--- config.mk ---
export PLATFORM = asap7
export DESIGN_NAME = dds_write_sequencer_flat
export DESIGN_NICKNAME = d
export VERILOG_FILES = /design/src/rtl/dds_write_sequencer_if.sv /design/src/rtl/dds_write_sequencer.sv /design/src/flat_wrapper.sv
export SDC_FILE = /design/constraint.sdc
export NUM_CORES = 1
export LEC_CHECK = 0
export BUFFER_PORTS_ARGS = -buffer_cell BUFx2_ASAP7_75t_R
export CAP_MARGIN = 40
export CELL_PAD_IN_SITES_DETAIL_PLACEMENT = 2
export CELL_PAD_IN_SITES_GLOBAL_PLACEMENT = 2
export CORE_MARGIN = 1
export CORE_UTILIZATION = 41
export CORNER = WC
export DETAILED_ROUTE_END_ITERATION = 10
export MAX_ROUTING_LAYER = M5
export PLACE_DENSITY = 0.81
export RECOVER_POWER = 25
export SYNTH_ARGS = -nofsm -noshare
export SYNTH_HDL_FRONTEND = slang
export SYNTH_SLANG_ARGS = --single-unit
--- constraint.sdc ---
# times in ps, capacitances in fF
create_clock -name FiftyMHz_int_ref_clock -period 495 [get_ports FiftyMHz_int_ref_clock]
set_input_delay 49.5 -clock FiftyMHz_int_ref_clock [delete_from_list [all_inputs] [get_ports FiftyMHz_int_ref_clock]]
set_output_delay 49.5 -clock FiftyMHz_int_ref_clock [all_outputs]
set_load 3 [all_outputs]
--- src/rtl/dds_write_sequencer_if.sv ---
// Command push port of the DDS write sequencer: one queued register write per valid/ready beat.
interface dds_write_sequencer_if;
    logic        cmd_valid;
    logic        cmd_ready;
    logic [7:0]  cmd_instr;
    logic [31:0] cmd_data;
    logic [2:0]  cmd_nbytes;

    modport master (output cmd_valid, cmd_instr, cmd_data, cmd_nbytes, input cmd_ready);
    modport slave  (input cmd_valid, cmd_instr, cmd_data, cmd_nbytes, output cmd_ready);
endinterface

--- src/rtl/dds_write_sequencer.sv ---
// Queues DDS register writes and plays them out as one serial burst (sclk/sdio/cs_n)
// per external trigger, closing the burst with an io_update pulse and a one-cycle flag.
module dds_write_sequencer #(
    parameter int unsigned SCLK_HALF   = 3,
    parameter int unsigned CS_GAP      = 2,
    parameter int unsigned IOUP_CYCLES = 4,
    parameter int unsigned FIFO_DEPTH  = 4
) (
    input  logic                        FiftyMHz_int_ref_clock,
    input  logic                        reset,
    input  logic                        trigger,
    dds_write_sequencer_if.slave        cmd,
    input  logic                        clear_overrun,
    output logic                        sclk,
    output logic                        sdio,
    output logic                        cs_n,
    output logic                        io_update,
    output logic                        busy,
    output logic                        flag,
    output logic                        overrun,
    output logic [$clog2(FIFO_DEPTH):0] fifo_count
);
    localparam int unsigned AW      = $clog2(FIFO_DEPTH);
    localparam int unsigned CNTW    = AW + 1;
    localparam int unsigned GAP_CYC = CS_GAP * 2 * SCLK_HALF;
    localparam int unsigned MAX_A   = (GAP_CYC > IOUP_CYCLES) ? GAP_CYC : IOUP_CYCLES;
    localparam int unsigned MAX_CYC = (MAX_A > SCLK_HALF) ? MAX_A : SCLK_HALF;
    localparam int unsigned CW      = $clog2(MAX_CYC + 1);

    typedef enum logic [2:0] {IDLE, LOAD, SHIFT, GAP, UPDATE, DONE} state_e;

    typedef struct packed {
        logic [2:0]  nbytes;
        logic [7:0]  instr;
        logic [31:0] data;
    } entry_t;

    state_e          state_q, state_d;
    logic [CW-1:0]   cnt_q, cnt_d;
    logic [39:0]     shreg_q, shreg_d;
    logic [5:0]      bitcnt_q, bitcnt_d;
    logic            sclk_q, sclk_d;
    logic            overrun_q, overrun_d;
    logic            trig_s1_q, trig_s2_q, trig_s3_q, trig_edge;
    entry_t          mem_q [FIFO_DEPTH];
    logic [AW-1:0]   wr_ptr_q, rd_ptr_q;
    logic [CNTW-1:0] count_q;
    entry_t          push_entry, head;
    logic            push, pop;
    logic [39:0]     load_word;
    logic [5:0]      load_bits;

    // Trigger pin is asynchronous: two flops to synchronise, a third for edge detection.
    always_ff @(posedge FiftyMHz_int_ref_clock) begin
        if (reset) begin
            trig_s1_q <= 1'b0;
            trig_s2_q <= 1'b0;
            trig_s3_q <= 1'b0;
            overrun_q <= 1'b0;
        end else begin
            trig_s1_q <= trigger;
            trig_s2_q <= trig_s1_q;
            trig_s3_q <= trig_s2_q;
            overrun_q <= overrun_d;
        end
    end

    assign trig_edge = trig_s2_q & ~trig_s3_q;

    always_comb begin
        overrun_d = overrun_q;
        if (clear_overrun) overrun_d = 1'b0;
        if (trig_edge && state_q != IDLE) overrun_d = 1'b1;
    end

    assign cmd.cmd_ready = (count_q != CNTW'(FIFO_DEPTH));
    assign push          = cmd.cmd_valid & cmd.cmd_ready;
    assign push_entry    = '{nbytes: (cmd.cmd_nbytes > 3'd4) ? 3'd4 : cmd.cmd_nbytes,
                             instr:  cmd.cmd_instr,
                             data:   cmd.cmd_data};
    assign head          = mem_q[rd_ptr_q];

    always_ff @(posedge FiftyMHz_int_ref_clock) begin
        if (push) mem_q[wr_ptr_q] <= push_entry;
    end

    always_ff @(posedge FiftyMHz_int_ref_clock) begin
        if (reset) begin
            wr_ptr_q <= '0;
            rd_ptr_q <= '0;
            count_q  <= '0;
        end else begin
            if (push) wr_ptr_q <= wr_ptr_q + 1'b1;
            if (pop)  rd_ptr_q <= rd_ptr_q + 1'b1;
            if (push && !pop)      count_q <= count_q + 1'b1;
            else if (pop && !push) count_q <= count_q - 1'b1;
        end
    end

    // Data bytes are left-aligned behind the instruction so shifting out of bit 39 is MSB first.
    always_comb begin
        case (head.nbytes)
            3'd0:    load_word = {head.instr, 32'h0};
            3'd1:    load_word = {head.instr, head.data[7:0], 24'h0};
            3'd2:    load_word = {head.instr, head.data[15:0], 16'h0};
            3'd3:    load_word = {head.instr, head.data[23:0], 8'h0};
            default: load_word = {head.instr, head.data};
        endcase
        load_bits = 6'd8 + {head.nbytes, 3'b000};
    end

    always_ff @(posedge FiftyMHz_int_ref_clock) begin
        if (reset) begin
            state_q  <= IDLE;
            cnt_q    <= '0;
            shreg_q  <= '0;
            bitcnt_q <= '0;
            sclk_q   <= 1'b0;
        end else begin
            state_q  <= state_d;
            cnt_q    <= cnt_d;
            shreg_q  <= shreg_d;
            bitcnt_q <= bitcnt_d;
            sclk_q   <= sclk_d;
        end
    end

    always_comb begin
        state_d  = state_q;
        cnt_d    = cnt_q;
        shreg_d  = shreg_q;
        bitcnt_d = bitcnt_q;
        sclk_d   = 1'b0;
        case (state_q)
            IDLE: begin
                if (trig_edge && count_q != '0) state_d = LOAD;
            end
            LOAD: begin
                shreg_d  = load_word;
                bitcnt_d = load_bits;
                cnt_d    = '0;
                state_d  = SHIFT;
            end
            SHIFT: begin
                sclk_d = sclk_q;
                if (cnt_q == CW'(SCLK_HALF - 1)) begin
                    cnt_d = '0;
                    if (!sclk_q) begin
                        sclk_d = 1'b1;
                    end else begin
                        sclk_d = 1'b0;
                        // Clearing the shifter on the last bit returns sdio low for the gap.
                        if (bitcnt_q == 6'd1) begin
                            shreg_d = '0;
                            state_d = GAP;
                        end else begin
                            bitcnt_d = bitcnt_q - 6'd1;
                            shreg_d  = {shreg_q[38:0], 1'b0};
                        end
                    end
                end else begin
                    cnt_d = cnt_q + 1'b1;
                end
            end
            GAP: begin
                if (cnt_q == CW'(GAP_CYC - 1)) begin
                    cnt_d   = '0;
                    state_d = (count_q != '0) ? LOAD : UPDATE;
                end else begin
                    cnt_d = cnt_q + 1'b1;
                end
            end
            UPDATE: begin
                if (cnt_q == CW'(IOUP_CYCLES - 1)) begin
                    cnt_d   = '0;
                    state_d = DONE;
                end else begin
                    cnt_d = cnt_q + 1'b1;
                end
            end
            DONE:    state_d = IDLE;
            default: state_d = IDLE;
        endcase
    end

    always_comb begin
        pop       = (state_q == LOAD);
        cs_n      = !(state_q == LOAD || state_q == SHIFT);
        io_update = (state_q == UPDATE);
        flag      = (state_q == DONE);
        busy      = !(state_q == IDLE || state_q == DONE);
    end

    assign sclk       = sclk_q;
    assign sdio       = shreg_q[39];
    assign overrun    = overrun_q;
    assign fifo_count = count_q;
endmodule
--- src/flat_wrapper.sv ---
// flat-port wrapper written by rule: the top's interface ports become plain ports
module dds_write_sequencer_flat 
#(
    parameter int unsigned SCLK_HALF   = 3,
    parameter int unsigned CS_GAP      = 2,
    parameter int unsigned IOUP_CYCLES = 4,
    parameter int unsigned FIFO_DEPTH  = 4
)
  (FiftyMHz_int_ref_clock, reset, trigger, clear_overrun, sclk, sdio, cs_n, io_update, busy, flag, overrun, fifo_count, cmd_cmd_valid, cmd_cmd_instr, cmd_cmd_data, cmd_cmd_nbytes, cmd_cmd_ready);
  dds_write_sequencer_if cmd_i ();
  input  logic FiftyMHz_int_ref_clock;
  input  logic reset;
  input  logic trigger;
  input  logic clear_overrun;
  output logic sclk;
  output logic sdio;
  output logic cs_n;
  output logic io_update;
  output logic busy;
  output logic flag;
  output logic overrun;
  output logic [$clog2(FIFO_DEPTH):0] fifo_count;
  input wire logic [$bits(cmd_i.cmd_valid)-1:0] cmd_cmd_valid;
  input wire logic [$bits(cmd_i.cmd_instr)-1:0] cmd_cmd_instr;
  input wire logic [$bits(cmd_i.cmd_data)-1:0] cmd_cmd_data;
  input wire logic [$bits(cmd_i.cmd_nbytes)-1:0] cmd_cmd_nbytes;
  output wire logic [$bits(cmd_i.cmd_ready)-1:0] cmd_cmd_ready;
  assign cmd_i.cmd_valid = cmd_cmd_valid;
  assign cmd_i.cmd_instr = cmd_cmd_instr;
  assign cmd_i.cmd_data = cmd_cmd_data;
  assign cmd_i.cmd_nbytes = cmd_cmd_nbytes;
  assign cmd_cmd_ready = cmd_i.cmd_ready;
  dds_write_sequencer #(.SCLK_HALF(SCLK_HALF), .CS_GAP(CS_GAP), .IOUP_CYCLES(IOUP_CYCLES), .FIFO_DEPTH(FIFO_DEPTH)) u_core (.FiftyMHz_int_ref_clock(FiftyMHz_int_ref_clock), .reset(reset), .trigger(trigger), .cmd(cmd_i), .clear_overrun(clear_overrun), .sclk(sclk), .sdio(sdio), .cs_n(cs_n), .io_update(io_update), .busy(busy), .flag(flag), .overrun(overrun), .fifo_count(fifo_count));
endmodule
==> results.cfg, run 1 <==
[cells_and_area]
area_growth_pct = 14.0
multi_input_area_um2 = 90.3
instances_no_fill = 1760
fin_util_pct = 47.3
drive_gt1_share_pct = 38.7
diodes = 0
ff_latch_area_um2 = 69.7
n_fill_cell = 2736
fin_nets = 1641

[grt]
grt_max_degree = 48
grt_pass1_wl_um = 6940
grt_pass1_vias = 12894
overflow = 0
grt_use_total_pct = 13.5

[critical_path]
crit_chain = BUFx3 -> BUFx3 -> AND2x2 -> AO21x1 -> OR2x2 -> OA21x2 -> OA211x2 -> AOI211x1
cp_slowest_cell = DFFHQNx3
startpoint_type = flop
cp_common_cell = BUFx3
endpoint_kind = flop
crit_type = flop to flop
cpPeakStageDelay_ps = 125
worstRegToRegCells = 8
r2r_slack_ps = 3
cp.required_ps = 618
crit_path_max_fanout = 26
cp.arrival_ps = 614
r2r-end = u_core.shreg_q[34]

[min_path]
hold_path.class = input pin to flop
hold_depth = 5
min-delay-start = reset
hold_path_end = u_core.state_q[2]

[route]
ant_nets = 0
wl_per_cell_um = 2.53
drc = 0
m3_wirelength_um = 2310
drt-initial-drc-count = 277
wl_um = 4450
vias = 12934
avgViaCountPerCell = 7.35
dr.pass1.iters = 4
wl_m4_um = 239
wl_m2_um = 1810

[logic_synthesis]
synthTopCellsByArea = DFFHQNx1 (40%), AO21x1 (11%), NOR2x1 (9.8%)
yosys.area.top_type = DFFHQNx1
synth_area_per_cell_um2 = 0.128
syn-cell-area_um2 = 176
ys_seq_area_share_pct = 39.6
netlist.area_leader.share_pct = 39.6
ys_ff_latch = 239
synthCells = 1369
syn_nets = 1417
yosys_warnings = 1
synth.distinct_cells = 39

[sta]
hold_viol_final = 0
finalSetupViolCount = 0
period_minus_slack_ps = 492
grt_setup_unrepaired = true
fin_worst_skew_ps = 14.2
tightest_slew_ps = 211
max_slew_margin_pct = 34.0
maxSlewViolCount = 0
finalCritPeriodShare_pct = 99.3
fmax_ghz = 2.03

[floorplanning]
die_h_um = 22.7
dieArea_um2 = 516
die_w_um = 22.7
ios = 59
core.rowCount = 76
core_um2 = 423
initial_core_util_pct = 41.5

[cts]
htree_levels = 1
cts_tree = built
cts.sinks = 239
clock_latency_ps = 155
cts_made_buffers = 31
path_clk_slew_ps = 23
clk_path_buf_depth = 3
cts_root_buffer = BUFx4

[place]
io_buffers = 58
placed_cells = 1514
dpl.hpwl_um = 2800
gp_congestion = 0.622

[status]
outcome = complete, no violations

[power_and_ir_drop]
worst_ir_drop_vdd_mv = 3.02
power_density_nw_per_um2 = 12400
p_leak_uw = 2.43

[job]
maxCapViolCount = 0
==> kinds of logic after synthesis <==
group | count (synthesis) | synth area share, %
buffers and inverters | 216 | 9.12
flip-flops | 239 | 39.6
XOR/XNOR | 11 | 1.00
AND/OR/NAND/NOR | 440 | 22.2
AO/OA/AOI/OAI | 463 | 28.0
==> report_power, final <==
part           switching (uW)  total [uW]  internal, uW
combinational             537        1140           602
clock                     161         353           192
sequential                159         992           832
total                     857        2490          1630
==> cell type report <==
type                       count  share of cell area (%)
clock buffer                  46                    3.30
clock inverter                 2                  0.0727
inverter                      81                    1.82
multi-input combinational    914                    45.1
sequential                   239                    34.8
tap                          152                    2.21
timing repair buffer         326                    12.7
==> worst max-delay path by stage <==
stage               slack (ps)                  to  startpoint  cells after the start
CTS                         -3  u_core.shreg_q[24]        flop                      7
finish                       3  u_core.shreg_q[34]        flop                      8
detailed placement       -0.01  u_core.shreg_q[27]        flop                      7
global placement             3  u_core.shreg_q[24]        flop                      7
global route                -8  u_core.shreg_q[34]        flop                      8
floorplan                   20  u_core.shreg_q[23]        flop                      9
==> stage by stage <==
stage	hold WS (ps)	TNS (ps)	setup slack [ps]	instance area [um2]	power, uW
after detailed placement	73.8	-0.0121	-0.0121	179	2060
after CTS	2.37	-8.12	-2.82	199	2470
after global placement	72.6	0	2.55	179	2040
final	9.10	0	3.45	200	2490
after floorplan	59.1	0	20.1	176	1920
after global routing	0.739	-37.1	-7.63	200	2570
==> registers in the layout, summed over array words and instances, names as in the netlist, 2 cells and up, named ones only <==
register	flops
u_core.wr_ptr_q	2
u_core.shreg_q	40
u_core.cnt_q	4
u_core.mem_q	172
u_core.bitcnt_q	6
u_core.fifo_count	3
u_core.rd_ptr_q	2
u_core.state_q	3
==> layer usage <==
layer	vias up	share of wire, %	global-route usage (%)
M7	-	0	-
M6	0	0	-
M5	0	1.8	1.62
M4	78	5.4	1.57
M3	424	52	22.9
M2	7321	41	23.8
M1	5111	-	-
==> synth_stat cells <==
master	number
XOR2x2	1
AND4x1	13
AO221x1	6
OA21x2	45
AND3x2	1
AO32x1	18
NAND2x1	79
AO211x2	2
OAI21x1	46
AOI211x1	13
OR4x1	8
OR3x1	25
OAI22x1	2
AOI221x1	7
OR5x1	3
DFFHQNx1	239
BUFx2	61
INVx1	78
AND2x4	1
BUFx6f	8
OA33x2	1
AND5x1	2
BUFx4f	6
XNOR2x2	10
OA22x2	4
BUFx12f	5
AND2x2	36
INVx3	1
AND3x1	28
NOR2x1	196
INVx2	2
OR2x2	47
OR2x6	1
AO21x1	222
AOI21x1	10
OA222x2	2
OA211x2	81
BUFx3	55
AO222x2	4
==> placed cells by master, fill, tap and decap left out, drive strengths merged, types with 6 or more instances in the layout <==
cell and n:
AND4 13, NAND2 79, OR3 25, OA211 81, AND2 37, AND3 29, AO32 18, OA21 45
AO21 222, AOI211 13, BUF 372, OR2 48, XNOR2 10, AOI221 7, INV 83, NOR2 196
OAI21 46, AO221 6, AOI21 10, OR4 8, DFFHQN 239
==> worst max-delay path, delay by kind of cell, from the launching register on <==
family / cells / cell delay [ps]
buffers and inverters: 2 / 109
AO/OA/AOI/OAI: 4 / 132
flip-flops: 1 / 125
AND/OR/NAND/NOR: 2 / 86
==> repair_timing <==
action	in CTS	in global routing
hold buffers	178	0
gates resized for setup	11	5
endpoints found under the hold margin	188	0
endpoints found under the setup margin	13	22
setup buffers	5	16
pin swaps	1	3
(Power assumes the default switching activity.)
==> run 2: changes to the inputs <==
- clock period: 495 -> 460 ps (I/O delays scaled with it)
==> results.cfg, run 2 (synthesis gave the netlist of run 1 again) <==
[status]
outcome = complete, but fails checks
failed_checks = setup timing

[critical_path]
cp_slowest_cell = DFFHQNx3
crit_chain = BUFx12f -> OA211x2 -> OR2x6 -> OR4x1 -> OA222x2 -> AOI221x1
cp.required_ps = 582
startpoint_type = flop
worstRegToRegCells = 6
critPathBufInv = 1
cpPeakStageDelay_ps = 125
crit_path_max_fanout = 9
endpoint_kind = flop
path_delay_family = compound AO/OA/AOI/OAI gates
r2r-end = u_core.shreg_q[22]
r2r_slack_ps = -23
crit_type = flop to flop
cp.arrival_ps = 604

[route]
drc = 0
vias = 13191
m3_wirelength_um = 2390
wl_m4_um = 279
wl_per_cell_um = 2.61
wl_um = 4680
dr.pass1.iters = 4
drt-initial-drc-count = 339
wl_m2_um = 1930
ant_nets = 0
avgViaCountPerCell = 7.35

[power_and_ir_drop]
p_int_uw = 1880
p_sw_share_pct = 33.9
combPwrFrac_pct = 47.0
worst_ir_drop_vdd_mv = 4.15
seqPwrFrac_pct = 37.4
p_leak_uw = 2.67
clkPwrFrac_pct = 15.6
power_density_nw_per_um2 = 13700
switching_power_uw = 966

[sta]
max_slew_margin_pct = 37.2
fin_worst_skew_ps = 13.1
period_minus_slack_ps = 483
tightest_slew_ps = 201
finalSetupViolCount = 17
fmax_ghz = 2.07
maxSlewViolCount = 0
finalCritPeriodShare_pct = 105
grt_setup_unrepaired = true
hold_viol_final = 0
setup_ws_ps = -22.5

[min_path]
hold_path.class = input pin to flop
hold_depth = 5
min-delay-start = cmd_cmd_data[9]
hold_path_end = u_core.mem_q[2][9]

[cts]
path_clk_slew_ps = 24
cts_made_buffers = 31
cts_root_buffer = BUFx4
htree_levels = 1
clock_latency_ps = 152
cts_tree = built
clk_path_buf_depth = 3
cts.sinks = 239

[job]
maxCapViolCount = 0

[cells_and_area]
layout_common_cells = BUFx2 (279), DFFHQNx1 (237), AO21x1 (219)
fin_nets = 1667
largest_reg_flops = 172
instances_no_fill = 1795
largestRegisters = u_core.mem_q: 172 flops, u_core.shreg_q: 40 flops, u_core.bitcnt_q: 6 flops
drive_gt1_share_pct = 40.9
regMostFlops = u_core.mem_q
area_growth_pct = 18.9
diodes = 0
layout_commonest_cell = BUFx2

[grt]
grt_use_total_pct = 14.0
grt_pass1_wl_um = 7140
overflow = 0
grt_pass1_vias = 13060
grt_max_degree = 47

[floorplanning]
die_h_um = 22.7
die_w_um = 22.7
dieArea_um2 = 516
ios = 59
initial_core_util_pct = 41.5
core.rowCount = 76
core_um2 = 423

[place]
io_buffers = 58
gp_congestion = 0.641
dpl.hpwl_um = 2900
placed_cells = 1546
pre_cts_slack_ps = -17.9
-- run 2: worst max-delay path by stage --
stage	cells after the start	to	slack, ps
3_3_place_gp	7	u_core.mem_q[1][10]	-9
6_report	6	u_core.shreg_q[22]	-23
4_1_cts	5	busy	-11
5_1_grt	5	io_update	-26
3_5_place_dp	7	u_core.mem_q[1][5]	-18
2_1_floorplan	9	u_core.shreg_q[25]	-1
-- run 2: layout make-up --
cell class / instances / area (um2)
clock buffers: 55 / 8.33
clock inverters: 2 / 0.146
fillers: 2712 / 214
inverters: 81 / 3.69
multi-input cells: 915 / 91.7
flip-flops and latches: 239 / 69.7
well taps: 152 / 4.43
repair buffers: 351 / 31.0
-- run 2: worst register-to-register path, stage by stage, from the launching register on --
cell and delay (ps):
DFFHQNx3 125, BUFx12f 45, OA211x2 69, OR2x6 57, OR4x1 78, OA222x2 57, AOI221x1 22
-- run 2: metal layers --
metal	track usage, %	vias up	share of wire, %
M2	24.9	7452	41
M1	-	5174	-
M5	1.64	0	1.8
M4	1.57	75	6.0
M3	23.6	490	51
M7	-	-	0
M6	-	0	0
-- run 2: power by group through the flow --
stage / logic, uW / registers, uW / clock network [uW]
after global placement: 1160 / 1080 / 0
after CTS: 1260 / 1060 / 449
after detailed placement: 1180 / 1080 / 0
final: 1340 / 1070 / 446
after floorplan: 1020 / 1060 / 0
after global routing: 1400 / 1080 / 468
-- run 2: through the flow --
stage / utilization, % / hold WS [ps] / setup TNS, ps / area [um2] / power, uW
after floorplan: - / 55.6 / -2.85 / 176 / 2070
after global placement: 43.0 / 73.1 / -69.2 / 182 / 2240
after detailed placement: 43.0 / 72.7 / -155 / 182 / 2260
after CTS: 48.4 / 4.28 / -51.1 / 205 / 2780
after global routing: 49.4 / 1.30 / -552 / 209 / 2950
final: 49.4 / 13.8 / -126 / 209 / 2850
-- run 2: what timing repair did --
item                       CTS  global route
hold buffers               168             0
cloned                       3             4
hold endpoints to repair   183             0
setup endpoints to repair   59            67
setup buffers                8            10
gates resized for setup     35            69
pin swaps                   11            29
==> run 3: changes to the inputs <==
- CORE_MARGIN: 1 -> 1.2
==> results.cfg, run 3 (synthesis gave the netlist of run 1 again) <==
[cts]
clock_latency_ps = 160
cts_tree = built
htree_levels = 1
cts_made_buffers = 31
cts_root_buffer = BUFx4
cts.sinks = 239
path_clk_slew_ps = 24
clk_path_buf_depth = 3

[grt]
grt_pass1_wl_um = 7120
grt_use_total_pct = 13.3
grt_pass1_vias = 13184
use_m2_pct = 22.8
overflow = 0
grt_max_degree = 45
grt.busiest_layer = M3
grt_use_m3_pct = 22.9
use_m4_pct = 1.79

[critical_path]
startpoint_type = flop
cp.required_ps = 588
cp_slowest_cell = DFFHQNx3
r2r_slack_ps = -19
cp.arrival_ps = 607
cpPeakStageDelay_ps = 119
path_delay_family = compound AO/OA/AOI/OAI gates
r2r-end = u_core.shreg_q[29]
critPathBufInv = 3
crit_chain = BUFx12f -> BUFx12f -> NAND2x1 -> OA211x2 -> AO21x1 -> BUFx3 -> AND3x1 -> OA21x2 -> OA21x2
crit_type = flop to flop
crit_path_max_fanout = 18
endpoint_kind = flop
worstRegToRegCells = 9

[sta]
finalCritPeriodShare_pct = 104
grt_setup_unrepaired = true
max_slew_margin_pct = 36.6
finalSetupViolCount = 37
setup_ws_ps = -19.2
maxSlewViolCount = 0
tightest_slew_ps = 203
fin_worst_skew_ps = 17.4
period_minus_slack_ps = 479
hold_viol_final = 0
holdWs_ps = 8.79
fmax_ghz = 2.09

[power_and_ir_drop]
p_leak_uw = 2.60
power.total_uw = 2810
power_density_nw_per_um2 = 13500
worst_ir_drop_vdd_mv = 4.93

[place]
place_area_um2 = 182
dpl.hpwl_um = 2790
gp_congestion = 0.604
io_buffers = 58

[route]
vias = 13459
ant_nets = 0
dr.pass1.iters = 4
avgViaCountPerCell = 7.37
drt-initial-drc-count = 299
wl_per_cell_um = 2.59
drc = 0
wl_um = 4730

[status]
failed_checks = setup timing
outcome = complete, but fails checks

[cells_and_area]
largestRegisters = u_core.mem_q: 172 flops, u_core.shreg_q: 40 flops, u_core.bitcnt_q: 6 flops
layout_common_cells = BUFx2 (334), DFFHQNx1 (237), AO21x1 (218)
fin_util_pct = 49.3
fin_nets = 1699
regMostFlops = u_core.mem_q
fin_area_um2 = 209
diodes = 0
layout_commonest_cell = BUFx2
drive_gt1_share_pct = 42.0
area_growth_pct = 18.6
largest_reg_flops = 172

[floorplanning]
die_w_um = 23.1
dieArea_um2 = 534
core.rowCount = 76
die_h_um = 23.1
ios = 59
core_um2 = 423
initial_core_util_pct = 41.5

[min_path]
min-delay-start = cmd_cmd_data[28]
hold_depth = 5
hold_path.class = input pin to flop
hold_path_end = u_core.mem_q[2][28]

[job]
maxCapViolCount = 0
run 3: cell type report:
| type | count | area, um2 |
|---|---|---|
| clock buffers | 52 | 7.61 |
| clock inverters | 3 | 0.262 |
| fillers | 2748 | 215 |
| inverters | 81 | 3.65 |
| multi-input cells | 914 | 91.1 |
| flip-flops and latches | 239 | 69.7 |
| well taps | 152 | 4.43 |
| repair buffers | 384 | 31.8 |
run 3: worst reg2reg max path, stage by stage (launching register included):
cell and delay [ps]:
DFFHQNx3 119, BUFx12f 44, BUFx12f 46, NAND2x1 25
OA211x2 44, AO21x1 32, BUFx3 32, AND3x1 37
OA21x2 36, OA21x2 33
run 3: worst max path at each step:
stage | to | slack, ps | depth (start not counted)
after floorplan | u_core.shreg_q[25] | -1 | 9
after global placement | u_core.shreg_q[23] | -1 | 8
after detailed placement | u_core.shreg_q[34] | -6 | 8
after CTS | u_core.shreg_q[16] | -14 | 7
after global routing | busy | -30 | 5
final | u_core.shreg_q[29] | -19 | 9
run 3: per-stage QoR:
step | cells | setup TNS (ps) | setup WS, ps
after floorplan | 1369 | -2.85 | -1.42
after global placement | 1546 | -2.47 | -1.38
after detailed placement | 1546 | -46.5 | -6.25
after CTS | 1800 | -174 | -14.2
after global routing | 1825 | -803 | -29.5
final | 1825 | -299 | -19.2
run 3: routing by layer:
metal	routed length (um)	up-vias
M5	99	0
M3	2490	512
M4	288	87
M2	1850	7626
M7	0	-
M6	0	0
M1	-	5234
run 3: repair_timing:
item | 4_1_cts | 5_1_grt
endpoints found under the setup margin | 36 | 59
pin swaps | 6 | 8
setup buffers | 11 | 7
resized for setup | 28 | 39
endpoints found under the hold margin | 184 | 41
hold buffers | 189 | 17
cloned | 0 | 1
run 3: power breakdown:
part           internal (uW)  switching [uW]
clock                    241             184
sequential               895             171
combinational            705             607
